[config.mk]
export PLATFORM = asap7
export DESIGN_NAME = divq_bcd_converter_flat
export DESIGN_NICKNAME = d
export VERILOG_FILES = /design/src/rtl/divq_bcd_if.sv /design/src/rtl/divq_bcd_converter.sv /design/src/flat_wrapper.sv
export SDC_FILE = /design/constraint.sdc
export NUM_CORES = 1
export LEC_CHECK = 0
export ABC_AREA = 1
export CORE_ASPECT_RATIO = 1.5
export CORE_MARGIN = 1.5
export CORE_UTILIZATION = 50
export CORNER = BC
export CTS_BUF_LIST = BUFx8_ASAP7_75t_R
export DETAILED_ROUTE_END_ITERATION = 8
export DONT_BUFFER_PORTS = 1
export HOLD_SLACK_MARGIN = 5.0
export PLACE_DENSITY_LB_ADDON = 0.08
export SKIP_CTS_REPAIR_TIMING = 1
export SLEW_MARGIN = 25
export SYNTH_ARGS = -nofsm -noshare
export SYNTH_HDL_FRONTEND = slang
export SYNTH_SLANG_ARGS = --single-unit
[constraint.sdc]
# times in ps, capacitances in fF
create_clock -name clk -period 690 [get_ports clk]
set_clock_uncertainty 20 [all_clocks]
set_input_delay 103.5 -clock clk [delete_from_list [all_inputs] [get_ports clk]]
set_output_delay 103.5 -clock clk [all_outputs]
set_load 1 [all_outputs]
[src/rtl/divq_bcd_if.sv]
// Handshake and result bus between the divider and the BCD converter.
interface divq_bcd_if #(
  parameter int unsigned DATA_W = 8,
  parameter int unsigned DIGITS = 3
);
  logic                  in_valid;
  logic                  in_ready;
  logic [DATA_W-1:0]     quotient;
  logic [DATA_W-1:0]     remainder;
  logic                  out_valid;
  logic                  out_ready;
  logic [4*DIGITS-1:0]   q_bcd;
  logic [4*DIGITS-1:0]   r_bcd;
  logic [1:0]            q_digits;

  // Upstream/consumer side: drives the input pair and the output acceptance.
  modport master (
    output in_valid, quotient, remainder, out_ready,
    input  in_ready, out_valid, q_bcd, r_bcd, q_digits
  );

  // Converter side.
  modport slave (
    input  in_valid, quotient, remainder, out_ready,
    output in_ready, out_valid, q_bcd, r_bcd, q_digits
  );
endinterface

[src/rtl/divq_bcd_converter.sv]
// Sequential double-dabble converter for the divider's quotient and remainder.
// One binary bit is consumed per cycle; both operands convert in lockstep.
module divq_bcd_converter #(
  parameter int unsigned DATA_W = 8,
  parameter int unsigned DIGITS = 3
) (
  input  logic      clk,
  input  logic      rst,
  divq_bcd_if.slave bus
);

  localparam int unsigned BCD_W = 4 * DIGITS;
  localparam int unsigned CNT_W = (DATA_W > 1) ? $clog2(DATA_W) : 1;
  localparam logic [CNT_W-1:0] LAST_CNT = CNT_W'(DATA_W - 1);

  typedef enum logic [1:0] {
    IDLE  = 2'd0,
    SHIFT = 2'd1,
    DONE  = 2'd2
  } state_t;

  // One add-3 / shift-left step over a {bcd, bin} pair.
  function automatic logic [BCD_W+DATA_W-1:0] dabble(input logic [BCD_W-1:0]  bcd,
                                                     input logic [DATA_W-1:0] bin);
    logic [BCD_W-1:0] adj;
    adj = bcd;
    for (int unsigned i = 0; i < DIGITS; i++) begin
      if (adj[4*i +: 4] >= 4'd5) adj[4*i +: 4] = adj[4*i +: 4] + 4'd3;
    end
    return {adj, bin} << 1;
  endfunction

  // Highest non-zero digit index + 1; a zero value still counts as one digit.
  function automatic logic [1:0] sig_digits(input logic [BCD_W-1:0] bcd);
    logic [1:0] n;
    n = 2'd1;
    for (int unsigned i = 1; i < DIGITS; i++) begin
      if (bcd[4*i +: 4] != 4'd0) n = 2'(i + 1);
    end
    return n;
  endfunction

  state_t             state_q,     state_d;
  logic [CNT_W-1:0]   cnt_q,       cnt_d;
  logic [DATA_W-1:0]  q_bin_q,     q_bin_d;
  logic [DATA_W-1:0]  r_bin_q,     r_bin_d;
  logic [BCD_W-1:0]   q_acc_q,     q_acc_d;
  logic [BCD_W-1:0]   r_acc_q,     r_acc_d;
  logic [BCD_W-1:0]   q_bcd_q,     q_bcd_d;
  logic [BCD_W-1:0]   r_bcd_q,     r_bcd_d;
  logic [1:0]         q_digits_q,  q_digits_d;
  logic               in_ready_q,  in_ready_d;
  logic               out_valid_q, out_valid_d;

  logic [BCD_W-1:0]   q_acc_nx, r_acc_nx;
  logic [DATA_W-1:0]  q_bin_nx, r_bin_nx;

  assign {q_acc_nx, q_bin_nx} = dabble(q_acc_q, q_bin_q);
  assign {r_acc_nx, r_bin_nx} = dabble(r_acc_q, r_bin_q);

  // Next-state, datapath and registered-output logic.
  always_comb begin
    state_d    = state_q;
    cnt_d      = cnt_q;
    q_bin_d    = q_bin_q;
    r_bin_d    = r_bin_q;
    q_acc_d    = q_acc_q;
    r_acc_d    = r_acc_q;
    q_bcd_d    = q_bcd_q;
    r_bcd_d    = r_bcd_q;
    q_digits_d = q_digits_q;

    case (state_q)
      IDLE: begin
        if (bus.in_valid && in_ready_q) begin
          q_bin_d = bus.quotient;
          r_bin_d = bus.remainder;
          q_acc_d = '0;
          r_acc_d = '0;
          cnt_d   = '0;
          state_d = SHIFT;
        end
      end
      SHIFT: begin
        q_bin_d = q_bin_nx;
        r_bin_d = r_bin_nx;
        q_acc_d = q_acc_nx;
        r_acc_d = r_acc_nx;
        cnt_d   = cnt_q + CNT_W'(1);
        if (cnt_q == LAST_CNT) begin
          q_bcd_d    = q_acc_nx;
          r_bcd_d    = r_acc_nx;
          q_digits_d = sig_digits(q_acc_nx);
          state_d    = DONE;
        end
      end
      DONE: begin
        if (out_valid_q && bus.out_ready) state_d = IDLE;
      end
      default: state_d = IDLE;
    endcase

    in_ready_d  = (state_d == IDLE);
    out_valid_d = (state_d == DONE);
  end

  // State and output registers; reset aborts any conversion in flight.
  always_ff @(posedge clk or posedge rst) begin
    if (rst) begin
      state_q     <= IDLE;
      cnt_q       <= '0;
      q_bin_q     <= '0;
      r_bin_q     <= '0;
      q_acc_q     <= '0;
      r_acc_q     <= '0;
      q_bcd_q     <= '0;
      r_bcd_q     <= '0;
      q_digits_q  <= '0;
      in_ready_q  <= 1'b1;
      out_valid_q <= 1'b0;
    end else begin
      state_q     <= state_d;
      cnt_q       <= cnt_d;
      q_bin_q     <= q_bin_d;
      r_bin_q     <= r_bin_d;
      q_acc_q     <= q_acc_d;
      r_acc_q     <= r_acc_d;
      q_bcd_q     <= q_bcd_d;
      r_bcd_q     <= r_bcd_d;
      q_digits_q  <= q_digits_d;
      in_ready_q  <= in_ready_d;
      out_valid_q <= out_valid_d;
    end
  end

  assign bus.in_ready  = in_ready_q;
  assign bus.out_valid = out_valid_q;
  assign bus.q_bcd     = q_bcd_q;
  assign bus.r_bcd     = r_bcd_q;
  assign bus.q_digits  = q_digits_q;

endmodule
[src/flat_wrapper.sv]
// flat-port wrapper written by rule: the top's interface ports become plain ports
module divq_bcd_converter_flat 
#(
  parameter int unsigned DATA_W = 8,
  parameter int unsigned DIGITS = 3
)
  (clk, rst, bus_in_valid, bus_quotient, bus_remainder, bus_out_ready, bus_in_ready, bus_out_valid, bus_q_bcd, bus_r_bcd, bus_q_digits);
  divq_bcd_if #(.DATA_W(DATA_W), .DIGITS(DIGITS)) bus_i ();
  input  logic clk;
  input  logic rst;
  input wire logic [$bits(bus_i.in_valid)-1:0] bus_in_valid;
  input wire logic [$bits(bus_i.quotient)-1:0] bus_quotient;
  input wire logic [$bits(bus_i.remainder)-1:0] bus_remainder;
  input wire logic [$bits(bus_i.out_ready)-1:0] bus_out_ready;
  output wire logic [$bits(bus_i.in_ready)-1:0] bus_in_ready;
  output wire logic [$bits(bus_i.out_valid)-1:0] bus_out_valid;
  output wire logic [$bits(bus_i.q_bcd)-1:0] bus_q_bcd;
  output wire logic [$bits(bus_i.r_bcd)-1:0] bus_r_bcd;
  output wire logic [$bits(bus_i.q_digits)-1:0] bus_q_digits;
  assign bus_i.in_valid = bus_in_valid;
  assign bus_i.quotient = bus_quotient;
  assign bus_i.remainder = bus_remainder;
  assign bus_i.out_ready = bus_out_ready;
  assign bus_in_ready = bus_i.in_ready;
  assign bus_out_valid = bus_i.out_valid;
  assign bus_q_bcd = bus_i.q_bcd;
  assign bus_r_bcd = bus_i.r_bcd;
  assign bus_q_digits = bus_i.q_digits;
  divq_bcd_converter #(.DATA_W(DATA_W), .DIGITS(DIGITS)) u_core (.clk(clk), .rst(rst), .bus(bus_i));
endmodule
---- After elaboration in Yosys (flattened, before gate mapping) ----
Index checks and enable logic that the tools add are counted.
word-level totals
  flip-flop bits (word level) ............. 73
  logic and storage cells ................. 59
  output and inout port bits .............. 28
operators by class
  multiplexer cells ....................... 21
  order comparisons ....................... 6
  eq/ne operators ......................... 5
  reductions and logical operators ........ 9
  add/sub/neg operators ................... 7
operators with widths
  kind                 number
  $pmux 12 s2          2
  $pmux 8 s2           2
  $ge 4x3->1 const B   6
  $add 4x2->4 const B  4
  $mux 4               4
  $mux 8               2
  $mux 12              1
  $mux 2               5
  $mux 3               3
  $reduce_bool 4->1    2
  $add 3x2->3 const B  2
  $pmux 2 s3           1
  $pmux 3 s2           1
  $eq 2x2->1 const B   2
  $logic_not 2->1      2
  $reduce_and 2->1     2
  $add 3x1->3 const B  1
  $eq 3x3->1 const B   1
  $eq 2x1->1 const B   1
  $logic_and 1x1->1    2
  $ne 2x1->1 const B   1
  $reduce_bool 2->1    1

---- Longest topological paths before layout ----
Gate-level depths: netlist of the first run.
  word-level depth ........................ 5
  mapped depth ............................ 8

---- Worst setup path after synthesis of the first run ----
No wires, ideal clock.
  path type ............................... input to register
  from .................................... input port bus_in_valid
  to ...................................... register u_core.q_acc_q[2]
  required time ........................... 654.5 ps
  buffers on the path ..................... 1
  library setup time ...................... 15.5 ps
  setup slack ............................. 463.8 ps
  data arrival time ....................... 190.7 ps
  stages .................................. 5
  cells stage by stage .................... AND3x1 NOR2x1 INVx2 BUFx3 OAI21x1
on the way
  longest elaborated chain between the ends .. 3
ends and longest elaborated chain
  item                        RTL line                   source
  start, declared             flat_wrapper.sv:11         input wire logic [$bits(bus_i.in_valid)-1:0] bus_in_valid;
  $logic_and 1x1->1           divq_bcd_converter.sv:75   if (bus.in_valid && in_ready_q) begin
  $ne 2x1->1 (no line)        -
  $reduce_and 2->1 (no line)  -
  end signal, assigned        divq_bcd_converter.sv:126  q_acc_q <= q_acc_d;
  end, declared               divq_bcd_converter.sv:47   logic [BCD_W-1:0] q_acc_q, q_acc_d;
No other way between the ends.
A chain may end at the register's enable or synchronous reset.

---- Worst setup path after layout of the first run ----
  from .................................... register u_core.state_q[0]
  to ...................................... register u_core.in_ready_q (netlist: u_core.bus.in_ready)
on the way
  longest elaborated chain between the ends .. 3
  elaborated cells on any way between the ends .. 8
  those cells by class .................... eq/ne (2); mux (4); reduce/logical (2)
ends and longest elaborated chain
  item                                RTL line                   source
  start, declared                     divq_bcd_converter.sv:43   state_t state_q, state_d;
  start signal, assigned              divq_bcd_converter.sv:122  state_q <= state_d;
  $eq 2x2->1 (tied with other cells)  divq_bcd_converter.sv:73   case (state_q)
  $pmux 2 s3 (*)                      divq_bcd_converter.sv:73
  $logic_not 2->1 (*)                 divq_bcd_converter.sv:103  in_ready_d = (state_d == IDLE);
  net u_core.in_ready_d               divq_bcd_converter.sv:52   logic in_ready_q, in_ready_d;
  end signal, assigned                divq_bcd_converter.sv:131  in_ready_q <= in_ready_d;
  end, declared                       divq_bcd_converter.sv:52
The timed path passes the listed nets; every way through them passes the cells marked *.

==> results of run 1 <==
-- stage by stage --
stage               utilization (%)  power, mW  setup WS (ps)
finish                         57.0      0.883            321
global route                   57.0      0.919            308
detailed placement             55.0      0.758            292
CTS                            57.0      0.889            316
global placement               55.0      0.752            300
floorplan                         -      0.727            377
-- metal layers --
metal	wire length (um)	global-route usage, %	vias to the layer above
M3	481	13.8	149
M7	0	0	-
M4	86	3.01	31
M1	-	-	1280
M5	33	2.22	0
M6	0	0	0
M2	359	13.6	1883
-- placed cells by master (no fill, tap or decap), types with 4 or more instances in the layout --
master,instances
INVx1,86
DFFASRHQNx1,72
TIEHIx1,72
NAND2x1,34
OAI21x1,33
NOR2x1,24
AO22x1,18
OA21x2,18
AOI21x1,13
AO21x1,13
BUFx8,11
XOR2x2,10
OAI22x1,10
AND2x2,8
AO32x1,7
INVx2,6
NOR2x2,4
AND3x1,4
-- final cells by class --
type / instances / area, um^2
clock buffers: 11 / 1.92
flip-flops and latches: 72 / 27.3
inverters: 90 / 4.10
tie cells: 72 / 3.15
well taps: 94 / 2.74
repair buffers: 1 / 0.0875
fillers: 594 / 46.8
multi-input cells: 205 / 22.5
clock inverters: 5 / 0.277
-- worst reg2reg max path, stage delays in order (launching register included) --
cell and delay [ps]:
DFFASRHQNx1 64, NOR2x2 55, INVx2 67, NOR2x2 73, INVx6 44, OAI21x1 24, NOR2x2 9
-- worst max-delay path by stage --
| stage | endpoint | from | slack, ps | depth (start not counted) |
|---|---|---|---|---|
| 6_report | u_core.bus.in_ready$_DFF_PP1_ | u_core.state_q[0]$_DFF_PP0_ | 321 | 6 |
| 3_3_place_gp | u_core.state_q[0]$_DFF_PP0_ | bus_in_valid | 300 | 4 |
| 3_5_place_dp | u_core.state_q[0]$_DFF_PP0_ | bus_in_valid | 292 | 4 |
| 5_1_grt | u_core.bus.in_ready$_DFF_PP1_ | u_core.state_q[0]$_DFF_PP0_ | 308 | 6 |
| 4_1_cts | u_core.bus.in_ready$_DFF_PP1_ | u_core.state_q[0]$_DFF_PP0_ | 316 | 6 |
| 2_1_floorplan | u_core.bus.in_ready$_DFF_PP1_ | rst | 377 | 1 |
-- registers in the layout (all words and copies together), names as in the netlist, 2 cells and up --
register / flops
u_core.bus.r_bcd: 12
u_core.q_acc_q: 12
u_core.r_bin_q: 8
u_core.r_acc_q: 12
u_core.bus.q_digits: 2
u_core.q_bin_q: 8
u_core.cnt_q: 3
u_core.bus.q_bcd: 12
-- power by group --
group	leakage [nW]	total, mW	internal, mW	switching [mW]
Combinational	15.8	0.438	0.179	0.259
Sequential	8.04	0.313	0.252	0.0610
Clock	1.82	0.132	0.0740	0.0578
Total	25.7	0.883	0.506	0.377
-- cells by family (layout without fill, tap and decap cells) --
group,count (synthesis),after routing,share of synthesized area (%)
simple gates,80,80,13.6
compound gates,115,115,24.1
xor+xnor,10,10,2.89
other cells,1,72,0.0787
buf+inv,107,107,10.3
flops,72,72,49.1
==> flow_metrics.py, run 1 <==
metrics = {
    "outcome": {
        "status": "finished clean",
    },
    "worst_setup_path": {
        "slowest_delay_ps": 72,
        "cp_common_cell": "NOR2x2",
        "start_kind": "register",
        "critPathArrivalTime_ps": 376,
        "r2r_setup_slack_ps": 321,
        "ff2ff_path_depth": 6,
        "timing.rr.end": "u_core.bus.in_ready$_DFF_PP1_",
        "critPathBufInv": 2,
        "cp_max_fo": 31,
        "crit_slowest_cell": "NOR2x2",
        "required_ps": 697,
        "cp_cell_sequence": "NOR2x2 -> INVx2 -> NOR2x2 -> INVx6 -> OAI21x1 -> NOR2x2",
        "rr_startpoint": "u_core.state_q[0]$_DFF_PP0_",
        "path_delay_family": "simple AND/OR/NAND/NOR gates",
        "path_class": "reg -> reg",
        "worstSetupEndpointType": "register",
    },
    "cts": {
        "root_buffer": "BUFx8",
        "cts_tree": "built",
        "cts-htree-levels": 3,
        "clock_latency_ps": 41,
        "cts_sinks": 72,
        "path_clk_slew_ps": 12,
        "cts_buffers": 9,
        "cts_buffer_depth": 2,
    },
    "synth": {
        "syn_area_per_cell_um2": 0.144,
        "yosys.area.top_type": "DFFASRHQNx1",
        "synth.distinct_cells": 30,
        "seq_area_frac_synth_pct": 49.1,
        "synth_most_common_cell": "INVx1",
        "synth_ff_type": "DFFASRHQNx1",
        "ys_async_sr_fraction_pct": 100,
        "synth_top_area_share_pct": 49.1,
        "synth_area_leaders": "DFFASRHQNx1 (49%), OAI21x1 (6.9%), INVx1 (6.7%)",
        "syn_inst": 385,
        "synth_area_um2": 55.6,
        "yosysWarnings": 1,
        "ys_top_cells_by_count": "INVx1 (85), DFFASRHQNx1 (72), NAND2x1 (34)",
        "synth_seq_cells": 72,
    },
    "floorplan": {
        "die_x_um": 11.6,
        "rows": 47,
        "dieArea_um2": 185,
        "die_h_um": 15.9,
        "start_util_pct": 51.0,
        "ios": 48,
        "design.core.area_um2": 109,
    },
    "detailed_routing": {
        "ant_nets": 0,
        "viasPerCell": 6.08,
        "drc": 0,
        "wirelength_um": 961,
        "wire_per_inst_um": 1.75,
        "drt_iter0_markers": 47,
        "vias": 3343,
        "drt_pre_antenna_iters": 2,
    },
    "layout": {
        "final_area_um2": 62.1,
        "layout.nets": 471,
        "layout-drive-gt1-share_pct": 14.0,
        "stdcell_count": 550,
        "antennaDiodeCount": 0,
        "area_delta_synth_final_pct": 11.8,
    },
    "timing": {
        "relSlewSlack_pct": 42.9,
        "maxSlewViolCount": 0,
        "finalHoldViolations": 0,
        "setup_viol": 0,
        "fin_tns_setup_ps": 0,
        "hold_slack_ps": 18.3,
        "max_clock_freq_mhz": 2710,
        "tightest_slew_ps": 183,
        "rsz0062_at_grt": "no",
        "min_period_ps": 369,
        "period_share_pct": 53.4,
    },
    "placed_design": {
        "portBuffers": 0,
        "gp_congestion": 0.541,
        "place_area_um2": 59.9,
        "hpwlAfterDp_um": 690,
        "dp_cells": 534,
    },
    "global_routing": {
        "track_usage_pct": 6.67,
        "overflow": 0,
        "grt_max_degree": 41,
        "grt_first_pass_wirelength_um": 1560,
        "grt_pass1_vias": 3174,
    },
    "worst_hold_path": {
        "hp-start": "u_core.r_acc_q[11]$_DFFE_PP0P_",
        "hold_depth": 1,
        "holdCritPathClass": "reg -> reg",
        "holdPathEnd": "u_core.r_acc_q[11]$_DFFE_PP0P_",
    },
    "power_and_ir_drop": {
        "p_leak_nw": 25.7,
        "pwr_density_cell_nw_per_um2": 14200,
        "ir_worst_vdd_mv": 2.94,
    },
    "flow_run": {
        "maxCapViolCount": 0,
    },
}
Power figures use the tool's default switching activity.
==> run 2: changes to the inputs <==
- ABC_AREA: 1 -> 0
- clock period: 690 -> 340 ps (I/O delays scaled with it)
==> run 2 against run 1 <==
  * Routed wire length increased by 12%
  * Count of clock-buffer cells in the layout unchanged
  * Global-route usage increased by 0.39 points
  * Total power increased by 94%
  * Area after synthesis increased by 1.5%
  * Sequential share of layout area decreased by 0.30 points
  * Non-clock buffer count increased by 7
  * Via count increased by 11%
  * Utilization about the same
  * First-iteration DRC count increased by 110%
  * Critical path depth decreased by 2
==> flow_metrics.py, run 2 <==
metrics = {
    "outcome": {
        "status": "finished clean",
    },
    "floorplan": {
        "dieArea_um2": 187,
        "die_x_um": 11.7,
        "die_h_um": 16.0,
        "design.core.area_um2": 110,
        "ios": 48,
        "start_util_pct": 51.5,
        "rows": 47,
    },
    "placed_design": {
        "dp_cells": 529,
        "hpwlAfterDp_um": 750,
        "portBuffers": 0,
        "gp_congestion": 0.536,
    },
    "synth": {
        "yosysWarnings": 1,
        "synth_top_area_share_pct": 48.4,
        "synth_area_leaders": "DFFASRHQNx1 (48%), AOI21x1 (6.2%), INVx1 (4.5%)",
        "synth_seq_cells": 72,
        "synth_area_um2": 56.4,
        "yosys.area.top_type": "DFFASRHQNx1",
        "synth_ff_type": "DFFASRHQNx1",
        "ys_async_sr_fraction_pct": 100,
        "syn_inst": 388,
        "ys_top_cells_by_count": "DFFASRHQNx1 (72), INVx1 (58), AOI21x1 (30)",
        "syn_area_per_cell_um2": 0.145,
        "synth_most_common_cell": "DFFASRHQNx1",
        "seq_area_frac_synth_pct": 48.4,
        "synth.distinct_cells": 28,
    },
    "worst_hold_path": {
        "holdCritPathClass": "in -> reg",
    },
    "global_routing": {
        "track_usage_pct": 7.06,
        "overflow": 0,
        "grt_first_pass_wirelength_um": 1710,
        "grt_pass1_vias": 3372,
        "grt_max_degree": 39,
    },
    "power_and_ir_drop": {
        "comb_power_share_pct": 43.9,
        "netSwitchingPower_uw": 692,
        "pwr-share-seq_pct": 40.6,
        "p_clk_share_pct": 15.4,
        "power_mw": 1.72,
        "p_leak_nw": 27.1,
        "pwr_density_cell_nw_per_um2": 27500,
        "ir_worst_vdd_mv": 6.31,
        "p_sw_share_pct": 40.3,
        "p_int_mw": 1.02,
    },
    "timing": {
        "hold_slack_ps": 6.52,
        "finalHoldViolations": 0,
        "relSlewSlack_pct": 58.2,
        "setup_viol": 0,
        "period_share_pct": 84.4,
        "tightest_slew_ps": 134,
        "max_clock_freq_mhz": 3490,
        "rsz0062_at_grt": "no",
        "fin_tns_setup_ps": 0,
        "min_period_ps": 287,
        "maxSlewViolCount": 0,
    },
    "cts": {
        "cts_sinks": 72,
        "cts_buffer_depth": 2,
        "clock_latency_ps": 41,
        "cts-htree-levels": 3,
        "cts_buffers": 9,
        "cts_tree": "built",
        "root_buffer": "BUFx8",
        "path_clk_slew_ps": 13,
    },
    "layout": {
        "stdcell_count": 549,
        "layout-drive-gt1-share_pct": 18.9,
        "antennaDiodeCount": 0,
        "multi_input_area_um2": 23.8,
        "mostFrequentLayoutCells": "DFFASRHQNx1 (72), TIEHIx1 (72), INVx1 (59), AOI21x1 (30), AO21x1 (28)",
        "nFillCells": 602,
        "layout.nets": 470,
        "seqCellArea_um2": 27.3,
        "area_delta_synth_final_pct": 10.8,
    },
    "worst_setup_path": {
        "cp_max_fo": 19,
        "start_kind": "register",
        "worstSetupEndpointType": "register",
        "crit_slowest_cell": "DFFASRHQNx1",
        "required_ps": 346,
        "slowest_delay_ps": 72,
        "critPathArrivalTime_ps": 293,
        "cp_cell_sequence": "INVx2 -> OR3x1 -> NAND2x2 -> AND2x2",
        "path_class": "reg -> reg",
    },
    "detailed_routing": {
        "wirelength_um": 1070,
        "ant_nets": 0,
        "drt_pre_antenna_iters": 3,
        "viasPerCell": 6.76,
        "drt_iter0_markers": 97,
        "wire_per_inst_um": 1.95,
        "vias": 3713,
        "drc": 0,
    },
    "flow_run": {
        "maxCapViolCount": 0,
    },
}
-- run 2: cell types whose count changed after synthesis, sizes merged, moves of 14 or more --
| cell | previous run | this run |
|---|---|---|
| AO21 | 14 | 28 |
| INV | 90 | 61 |
| OAI21 | 33 | 9 |
| AO22 | 19 | 0 |
| NOR2 | 28 | 9 |
| OA211 | 0 | 20 |
| OR4 | 2 | 16 |
| AOI21 | 13 | 30 |
-- run 2: path summary, 6_finish.rpt --
check,start,to,slack (ps),depth (start not counted)
setup / recovery,u_core.bus.out_valid$_DFF_PP0_,u_core.state_q[0]$_DFF_PP0_,53,4
hold reg to reg,u_core.r_bin_q[6]$_DFFE_PP0P_,u_core.r_bin_q[7]$_DFFE_PP0P_,18,1
hold / removal,bus_out_ready,u_core.bus.out_valid$_DFF_PP0_,7,3
min in group asynchronous,rst,u_core.r_bin_q[5]$_DFFE_PP0P_,9,2
setup reg to reg,u_core.bus.out_valid$_DFF_PP0_,u_core.state_q[0]$_DFF_PP0_,53,4
max in group asynchronous,rst,u_core.bus.q_bcd[4]$_DFFE_PP0P_,219,3
-- run 2: worst max-delay path: cells and delay by family, from the launching register on --
kind / cells / cell delay, ps
flops: 1 / 72
simple gates: 3 / 134
buf+inv: 1 / 39
-- run 2: per-stage QoR --
stage / utilization [%] / instance area, um^2 / setup slack [ps]
after floorplan: - / 59.5 / 79.4
after global placement: 54.8 / 60.0 / 58.4
after detailed placement: 54.8 / 60.0 / 55.6
after CTS: 56.8 / 62.2 / 52.9
after global routing: 57.0 / 62.5 / 39.8
final: 57.0 / 62.5 / 53.1
-- run 2: cell families (layout without fill, tap and decap cells) --
group / after synthesis / in the layout / share of synthesized area (%)
xor gates and xnor gates: 4 / 4 / 1.14
other: 1 / 72 / 0.0775
AOI/OAI and AO/OA: 124 / 124 / 24.8
and+or+nand+nor: 98 / 98 / 16.2
DFF: 72 / 72 / 48.4
buffers and inverters: 89 / 85 / 9.41
-- run 2: area by class of cell --
cell class,count,area share [%]
multi-input cells,226,38.0
clock inverters,5,0.443
flip-flops and latches,72,43.6
clock buffers,11,3.08
tie cells,72,5.04
repair buffers,8,1.03
well taps,94,4.38
inverters,61,4.36
-- run 2: layer usage --
layer	vias up	wire length, um	part of all wire [%]	GRT usage (%)
M5	0	27	2.5	2.42
M2	2135	402	37	14.8
M7	-	0	0	0
M1	1367	-	-	-
M4	33	71	6.6	2.14
M3	178	571	53	14.9
M6	0	0	0	0
-- run 2: power groups by stage --
stage               clock, mW  combinational, mW  sequential, mW
global route            0.277              0.794           0.709
finish                  0.265              0.754           0.698
CTS                     0.268              0.757           0.697
global placement            0              0.748           0.702
detailed placement          0              0.755           0.704
floorplan                   0              0.761           0.644
==> run 3: changes to the inputs <==
- clock period: 340 -> 256 ps (I/O delays scaled with it)
==> run 3 against run 2 <==
  * First-iteration DRC count increased by 11%
  * Critical path depth unchanged
  * Worst setup slack got worse by 26 ps
  * Register-to-register slack got worse by 26 ps
  * Sequential share of layout area decreased by 1.4 points
  * Final cell count increased by 4.7%
  * Cell area increased by 3.3%
  * Total power increased by 34%
  * Die area unchanged
  * Flip-flop and latch count unchanged
  * Largest power group unchanged
  * Combinational power increased by 38%
  * Critical path type unchanged
==> flow_metrics.py, run 3 (same netlist as run 2, synthesis figures left out) <==
metrics = {
    "outcome": {
        "status": "finished clean",
    },
    "worst_setup_path": {
        "path_delay_family": "simple AND/OR/NAND/NOR gates",
        "critPathArrivalTime_ps": 235,
        "start_kind": "register",
        "critPathBufInv": 0,
        "cp_cell_sequence": "OR4x1 -> OR2x2 -> AND2x2 -> AOI21x1",
        "worstSetupEndpointType": "register",
        "slowest_delay_ps": 56,
        "path_class": "reg -> reg",
        "crit_slowest_cell": "DFFASRHQNx1",
        "cp_max_fo": 28,
        "required_ps": 262,
    },
    "timing": {
        "max_clock_freq_mhz": 4360,
        "relSlewSlack_pct": 68.2,
        "period_share_pct": 89.6,
        "finalHoldViolations": 0,
        "setup_viol": 0,
        "tightest_slew_ps": 102,
        "maxSlewViolCount": 0,
        "rsz0062_at_grt": "no",
        "fin_tns_setup_ps": 0,
        "min_period_ps": 229,
    },
    "global_routing": {
        "grt_pass1_vias": 3440,
        "grt_first_pass_wirelength_um": 1750,
        "overflow": 0,
        "grt_max_degree": 39,
        "track_usage_pct": 7.18,
    },
    "cts": {
        "cts_buffer_depth": 2,
        "cts_tree": "built",
        "path_clk_slew_ps": 12,
        "root_buffer": "BUFx8",
        "cts-htree-levels": 3,
        "clock_latency_ps": 40,
        "cts_sinks": 72,
        "cts_buffers": 9,
    },
    "layout": {
        "antennaDiodeCount": 0,
        "final_area_um2": 64.6,
        "area_delta_synth_final_pct": 14.5,
        "layout.nets": 496,
        "layout-drive-gt1-share_pct": 23.3,
        "mostFrequentLayoutCells": "DFFASRHQNx1 (72), TIEHIx1 (72), INVx1 (59), AOI21x1 (30), AO21x1 (28)",
        "nFillCells": 619,
    },
    "detailed_routing": {
        "vias": 3873,
        "routed-wl-m3_um": 608,
        "drt_iter0_markers": 108,
        "ant_nets": 0,
        "drc": 0,
        "wl_m4_um": 88,
        "viasPerCell": 6.74,
        "drt_pre_antenna_iters": 4,
        "wire_per_inst_um": 1.91,
        "m2Wirelength_um": 372,
        "wirelength_um": 1100,
    },
    "placed_design": {
        "place_area_um2": 60.7,
        "hpwlAfterDp_um": 771,
        "gp_congestion": 0.518,
        "portBuffers": 0,
    },
    "power_and_ir_drop": {
        "p_leak_nw": 28.8,
        "ir_worst_vdd_mv": 6.14,
        "pwr_density_cell_nw_per_um2": 35600,
        "p_int_mw": 1.37,
        "pwr-share-seq_pct": 39.6,
        "comb_power_share_pct": 45.1,
        "netSwitchingPower_uw": 926,
        "p_clk_share_pct": 15.2,
        "p_sw_share_pct": 40.3,
    },
    "flow_run": {
        "maxCapViolCount": 0,
    },
    "floorplan": {
        "dieArea_um2": 187,
        "start_util_pct": 51.5,
        "ios": 48,
        "die_h_um": 16.0,
        "rows": 47,
        "die_x_um": 11.7,
        "design.core.area_um2": 110,
    },
    "worst_hold_path": {
        "holdCritPathClass": "in -> reg",
    },
}
[run 3: metal layers]
layer / part of all wire, % / track usage [%] / up-vias
M3: 55 / 15.7 / 200
M6: 0 / 0 / 0
M5: 2.5 / 2.22 / 0
M1: - / - / 1419
M4: 8.0 / 2.46 / 30
M2: 34 / 14.4 / 2224
M7: 0 / 0 / -
[run 3: worst paths after layout]
path / slack, ps / endpoint / depth (start not counted) / start
worst max-delay path: 27 / u_core.bus.q_bcd[5]$_DFFE_PP0P_ / 4 / u_core.cnt_q[1]$_DFFE_PP0P_
worst min-delay path: 9 / u_core.bus.out_valid$_DFF_PP0_ / 4 / bus_out_ready
worst max register to register: 27 / u_core.bus.q_bcd[5]$_DFFE_PP0P_ / 4 / u_core.cnt_q[1]$_DFFE_PP0P_
worst min register to register: 18 / u_core.bus.q_digits[0]$_DFFE_PP0P_ / 1 / u_core.bus.q_digits[0]$_DFFE_PP0P_
max in group asynchronous: 172 / u_core.bus.q_bcd[1]$_DFFE_PP0P_ / 4 / rst
min in group asynchronous: 10 / u_core.r_bin_q[5]$_DFFE_PP0P_ / 4 / rst
[run 3: cell type report]
cell class | count | area (um^2) | share of cell area (%)
flip-flops and latches | 72 | 27.3 | 42.3
tie cells | 72 | 3.15 | 4.88
inverters | 61 | 2.73 | 4.22
well taps | 94 | 2.74 | 4.24
clock buffers | 11 | 1.92 | 2.98
clock inverters | 5 | 0.277 | 0.429
repair buffers | 34 | 2.70 | 4.18
multi-input cells | 226 | 23.8 | 36.8
[run 3: worst register-to-register path, stage delays in order, from the launching register on]
cell and delay, ps:
DFFASRHQNx1 56, OR4x1 37, OR2x2 51, AND2x2 41, AOI21x1 9
[run 3: metrics by stage]
| step | worst slack, ps | hold WS [ps] | power [mW] | std cells | utilization, % |
|---|---|---|---|---|---|
| 3_3_place_gp | 34.6 | 15.0 | 1.94 | 536 | 55.4 |
| 3_5_place_dp | 31.6 | 14.7 | 1.95 | 536 | 55.4 |
| 2_1_floorplan | 7.99 | 17.2 | 1.87 | 459 | - |
| 6_report | 26.6 | 8.65 | 2.30 | 575 | 58.9 |
| 4_1_cts | 28.7 | -29.9 | 2.30 | 552 | 57.4 |
| 5_1_grt | 21.8 | 7.35 | 2.39 | 575 | 58.9 |
[run 3: power by group through the flow]
stage          sequential [mW]  clock, mW  combinational (mW)
2_1_floorplan            0.856          0                1.01
3_3_place_gp             0.918          0                1.02
3_5_place_dp             0.921          0                1.03
4_1_cts                  0.912      0.355                1.04
5_1_grt                  0.928      0.369                1.09
6_report                 0.912      0.351                1.04
